**src/rtl/serial_full_subtractor.sv**
```systemverilog
// Bit-serial W-bit subtractor (diff = a - b, LSB first, one bit per clock).
// Define SERIAL_SUB_OVF_EN to add the registered signed-overflow output ovf.
module full_sub_cell (
    input  logic x,
    input  logic y,
    input  logic bin,
    output logic d,
    output logic bout
);
    assign d    = x ^ y ^ bin;
    assign bout = (~x & y) | (~(x ^ y) & bin);
endmodule

module serial_full_subtractor #(
    parameter int W = 8
) (
    input  logic         clk,
    input  logic         rst,
    input  logic         start,
    input  logic [W-1:0] a,
    input  logic [W-1:0] b,
    output logic         busy,
    output logic         done,
    output logic [W-1:0] diff,
    output logic         borrow_out
`ifdef SERIAL_SUB_OVF_EN
    ,
    output logic         ovf
`endif
);
    localparam int CW = $clog2(W + 1);
    localparam logic [CW-1:0] LAST = CW'(W - 1);

    localparam logic [1:0] IDLE = 2'd0;
    localparam logic [1:0] RUN  = 2'd1;
    localparam logic [1:0] DONE = 2'd2;

    logic [1:0]    state;
    logic [W-1:0]  sa, sb, work_nxt;
    logic [CW-1:0] cnt;
    logic          br, d, br_nxt;
    logic          accept, run_step, last_step;

    full_sub_cell u_cell (
        .x   (sa[0]),
        .y   (sb[0]),
        .bin (br),
        .d   (d),
        .bout(br_nxt)
    );

    assign busy      = (state == RUN);
    assign done      = (state == DONE);
    assign accept    = start && (state == IDLE || state == DONE);
    assign run_step  = (state == RUN);
    assign last_step = run_step && (cnt == LAST);

    // Partial result: new bit enters at the MSB, so after W steps bit 0 is the LSB.
    generate
        if (W == 1) begin : g_w1
            assign work_nxt = d;
        end else begin : g_wn
            logic [W-2:0] work;
            assign work_nxt = {d, work};
            always_ff @(posedge clk) begin
                if (rst || accept) work <= '0;
                else if (run_step) work <= work_nxt[W-1:1];
            end
        end
    endgenerate

    always_ff @(posedge clk) begin
        if (rst) begin
            state      <= IDLE;
            sa         <= '0;
            sb         <= '0;
            br         <= 1'b0;
            cnt        <= '0;
            diff       <= '0;
            borrow_out <= 1'b0;
        end else if (accept) begin
            state <= RUN;
            sa    <= a;
            sb    <= b;
            br    <= 1'b0;
            cnt   <= '0;
        end else if (run_step) begin
            sa  <= sa >> 1;
            sb  <= sb >> 1;
            br  <= br_nxt;
            cnt <= cnt + CW'(1);
            if (last_step) begin
                diff       <= work_nxt;
                borrow_out <= br_nxt;
                state      <= DONE;
            end
        end else if (state == DONE) begin
            state <= IDLE;
        end else begin
            state <= IDLE;
        end
    end

`ifdef SERIAL_SUB_OVF_EN
    // Operand sign bits are consumed by the shifters, so keep copies for the overflow test.
    logic a_msb, b_msb;
    always_ff @(posedge clk) begin
        if (rst) begin
            a_msb <= 1'b0;
            b_msb <= 1'b0;
            ovf   <= 1'b0;
        end else if (accept) begin
            a_msb <= a[W-1];
            b_msb <= b[W-1];
        end else if (last_step) begin
            ovf <= (a_msb ^ b_msb) & (d ^ a_msb);
        end
    end
`endif
endmodule

```
**config.mk**
```make
export PLATFORM = asap7
export DESIGN_NAME = serial_full_subtractor
export DESIGN_NICKNAME = d
export VERILOG_FILES = /design/src/rtl/serial_full_subtractor.sv
export SDC_FILE = /design/constraint.sdc
export NUM_CORES = 1
export LEC_CHECK = 0
export ABC_AREA = 1
export BUFFER_PORTS_ARGS = -buffer_cell BUFx2_ASAP7_75t_R
export CORE_MARGIN = 1.2
export CORE_UTILIZATION = 62
export CORNER = WC
export CTS_CLUSTER_SIZE = 40
export DETAILED_ROUTE_END_ITERATION = 8
export PLACE_DENSITY_LB_ADDON = 0.05
export SLEW_MARGIN = 25
export SYNTH_ARGS = -nofsm -noshare
export SYNTH_HDL_FRONTEND = slang
export SYNTH_SLANG_ARGS = --single-unit
```
**constraint.sdc**
```tcl
# times in ps, capacitances in fF
create_clock -name clk -period 440 [get_ports clk]
set_input_delay 0 -clock clk [delete_from_list [all_inputs] [get_ports clk]]
set_output_delay 0 -clock clk [all_outputs]
set_load 2 [all_outputs]
```
==> results.sh <==
export IMPL_gp_routability_congestion=0.507
export IMPL_clkTransAtPathRegs_ps=60
export IMPL_hold_path_class="primary input to register"
export IMPL_ir_drop_v=0.00120
export IMPL_grt_pass1_vias=2004
export IMPL_cap_violations=0
export IMPL_cts_root_buffer="BUFx2"
export IMPL_io_buffers=29
export IMPL_synth_compound_area_share_pct=27.9
export IMPL_avgViaCountPerCell=6.09
export IMPL_final_nets=309
export IMPL_placedCellCount=277
export IMPL_ys_seq_area_share_pct=40.2
export IMPL_post_cts_resized=0
export IMPL_dp_hpwl_um=343
export IMPL_synth_xor_area_share_pct=0
export IMPL_cp_start_kind="register"
export IMPL_crit_required_ps=502
export IMPL_worstHoldStart="rst"
export IMPL_yosys_warnings=1
export IMPL_max_slew_margin_rel_pct=38.7
export IMPL_drive_above_1_share_pct=39.7
export IMPL_grt_max_degree=21
export IMPL_tightest_slew_ps=196
export IMPL_yosys_top_cells_count="DFFHQNx1 (39), INVx1 (26), OAI21x1 (24), NOR2x1 (21), NAND2x1 (19)"
export IMPL_synthSimpleGateAreaFrac_pct=22.4
export IMPL_crit_path_end_kind="register"
export IMPL_cts_sinks=39
export IMPL_worst_ep_arrival_time_ps=471
export IMPL_max_freq_mhz=2440
export IMPL_ios=30
export IMPL_diodes=0
export IMPL_yosysTopAreaCellShare_pct=40.2
export IMPL_timing_setup_tns_ps=0
export IMPL_die_y_um=9.15
export IMPL_syn_area_um2=28.3
export IMPL_track_usage_pct=8.22
export IMPL_grt_overflow_total=0
export IMPL_insertion_delay_ps=81
export IMPL_routedWlPerCell_um=1.59
export IMPL_worstSetupPathType="register to register"
export IMPL_synth_async_reset_ratio_pct=0
export IMPL_synthToLayoutAreaGrowth_pct=26.1
export IMPL_ys_seq_elements=39
export IMPL_ant_nets=0
export IMPL_fin_crit_ps=410
export IMPL_yosysMostFrequentCell="DFFHQNx1"
export IMPL_synth_cell_types=24
export IMPL_setup_viol_count_final=0
export IMPL_die_x_um=9.15
export IMPL_initial_core_util_pct=65.2
export IMPL_ys_flop_type="DFFHQNx1"
export IMPL_cts_inserted_buffers=5
export IMPL_htreeDepth=2
export IMPL_yosys_top_cells_area="DFFHQNx1 (40%), OAI21x1 (9.9%), AOI21x1 (7.4%), NOR2x1 (6.5%), NAND2x1 (5.9%)"
export IMPL_finalHoldViolations=0
export IMPL_synth_area_leader_cell="DFFHQNx1"
export IMPL_drt_iter0_markers=19
export IMPL_drc=0
export IMPL_grt_pass1_wl_um=896
export IMPL_reg2reg_from="state[0]"
export IMPL_cts_setup_buffers=0
export IMPL_synth_cells=207
export IMPL_status="complete, no violations"
export IMPL_crit_start="state[0]"
export IMPL_hold_slack_ps=10.4
export IMPL_postLayoutCoreUtil_pct=82.2
export IMPL_num_vias=2059
export IMPL_core_area_um2=43.4
export IMPL_p_leak_nw=411
export IMPL_worstPathMaxFanout=16
export IMPL_rsz0062_at_grt="no"
export IMPL_drv_slew=0
export IMPL_syn_area_per_cell_um2=0.137
export IMPL_fin_skew_ps=9.45
export IMPL_wirelength_um=538
export IMPL_cts_hold_buf=53
export IMPL_dieArea_um2=83.8
export IMPL_first_pass_iters=3
export IMPL_finalCritPeriodShare_pct=93.1
export IMPL_cts_tree="done"
export IMPL_synth_comb_area_leader="compound AO/OA/AOI/OAI gates"
export IMPL_fp_row_count=24
export IMPL_fin_cells=338
export IMPL_syn_num_nets=227
export IMPL_power_density_nw_per_um2=4790
export IMPL_clockBufferDepth=2
export IMPL_synth_fa_ha_area_share_pct=0.722
metrics by stage:
step / cell area (um^2) / total power [mW] / setup WS [ps]
2_1_floorplan: 28.3 / 0.115 / 134
3_3_place_gp: 31.0 / 0.117 / 53.3
3_5_place_dp: 31.0 / 0.118 / 44.3
4_1_cts: 35.7 / 0.170 / 39.4
5_1_grt: 35.7 / 0.175 / 20.5
6_report: 35.7 / 0.171 / 30.3
cell type report:
class                      instances  area (um^2)
clock buffer                       7        0.685
clock inverter                     1       0.0729
fill                             201         7.73
inverter                          28         1.27
multi-input combinational        128         14.4
sequential                        39         11.4
tap                               48         1.40
timing repair buffer              87         6.42
sequential cells by signal, indices dropped and copies added (netlist names):
name and flops:
state 2, borrow_out 1, cnt 4, g_wn.work 7
sb 8, sa 8, br 1, diff 8
cell usage in the layout (no fill, tap or decap):
cell type	count
INVx2	1
AND2x2	6
NAND2x1	19
INVx1	26
NOR2x1	21
FAx1	1
AND2x4	2
AND3x1	8
OR3x1	3
INVx3	2
BUFx6f	1
BUFx2	91
DFFHQNx1	39
BUFx4f	1
NOR2x2	2
AOI211x1	3
NAND2x2	2
AOI21x1	18
OAI21x1	24
AOI22x1	3
BUFx10	1
AOI221x1	7
NAND3x1	3
OA21x2	6
per-layer routing:
layer / vias to the layer above / wire (um) / track usage [%]
M1: 837 / - / -
M2: 1105 / 197 / 16.6
M3: 93 / 279 / 17.0
M4: 24 / 39 / 3.19
M5: 0 / 23 / 2.97
M6: 0 / 0 / 0
M7: - / 0 / 0
path summary, 6_finish.rpt:
path | end | slack [ps] | cells past startpoint
worst max register to register | sa[2] | 30 | 5
worst max-delay path | sa[2] | 30 | 5
worst min register to register | g_wn.work[6] | 86 | 1
worst min-delay path | g_wn.work[1] | 10 | 4
where the power goes:
group	internal, mW	switching, mW
registers	0.0868	0.00250
logic	0.0143	0.0187
clock network	0.0206	0.0274
critical path: stages, from the launching register on:
cell	delay (ps)
DFFHQNx1	121
BUFx2	65
NAND2x2	49
NAND2x1	91
OAI21x1	40
AOI21x1	23
logic make-up (layout without fill, tap and decap cells):
| family | after synthesis | in the layout |
|---|---|---|
| adders and majority gates | 1 | 1 |
| and+or+nand+nor | 66 | 66 |
| AOI/OAI and AO/OA | 61 | 61 |
| DFF | 39 | 39 |
| buffers and inverters | 40 | 123 |
(Power assumes the default switching activity.)
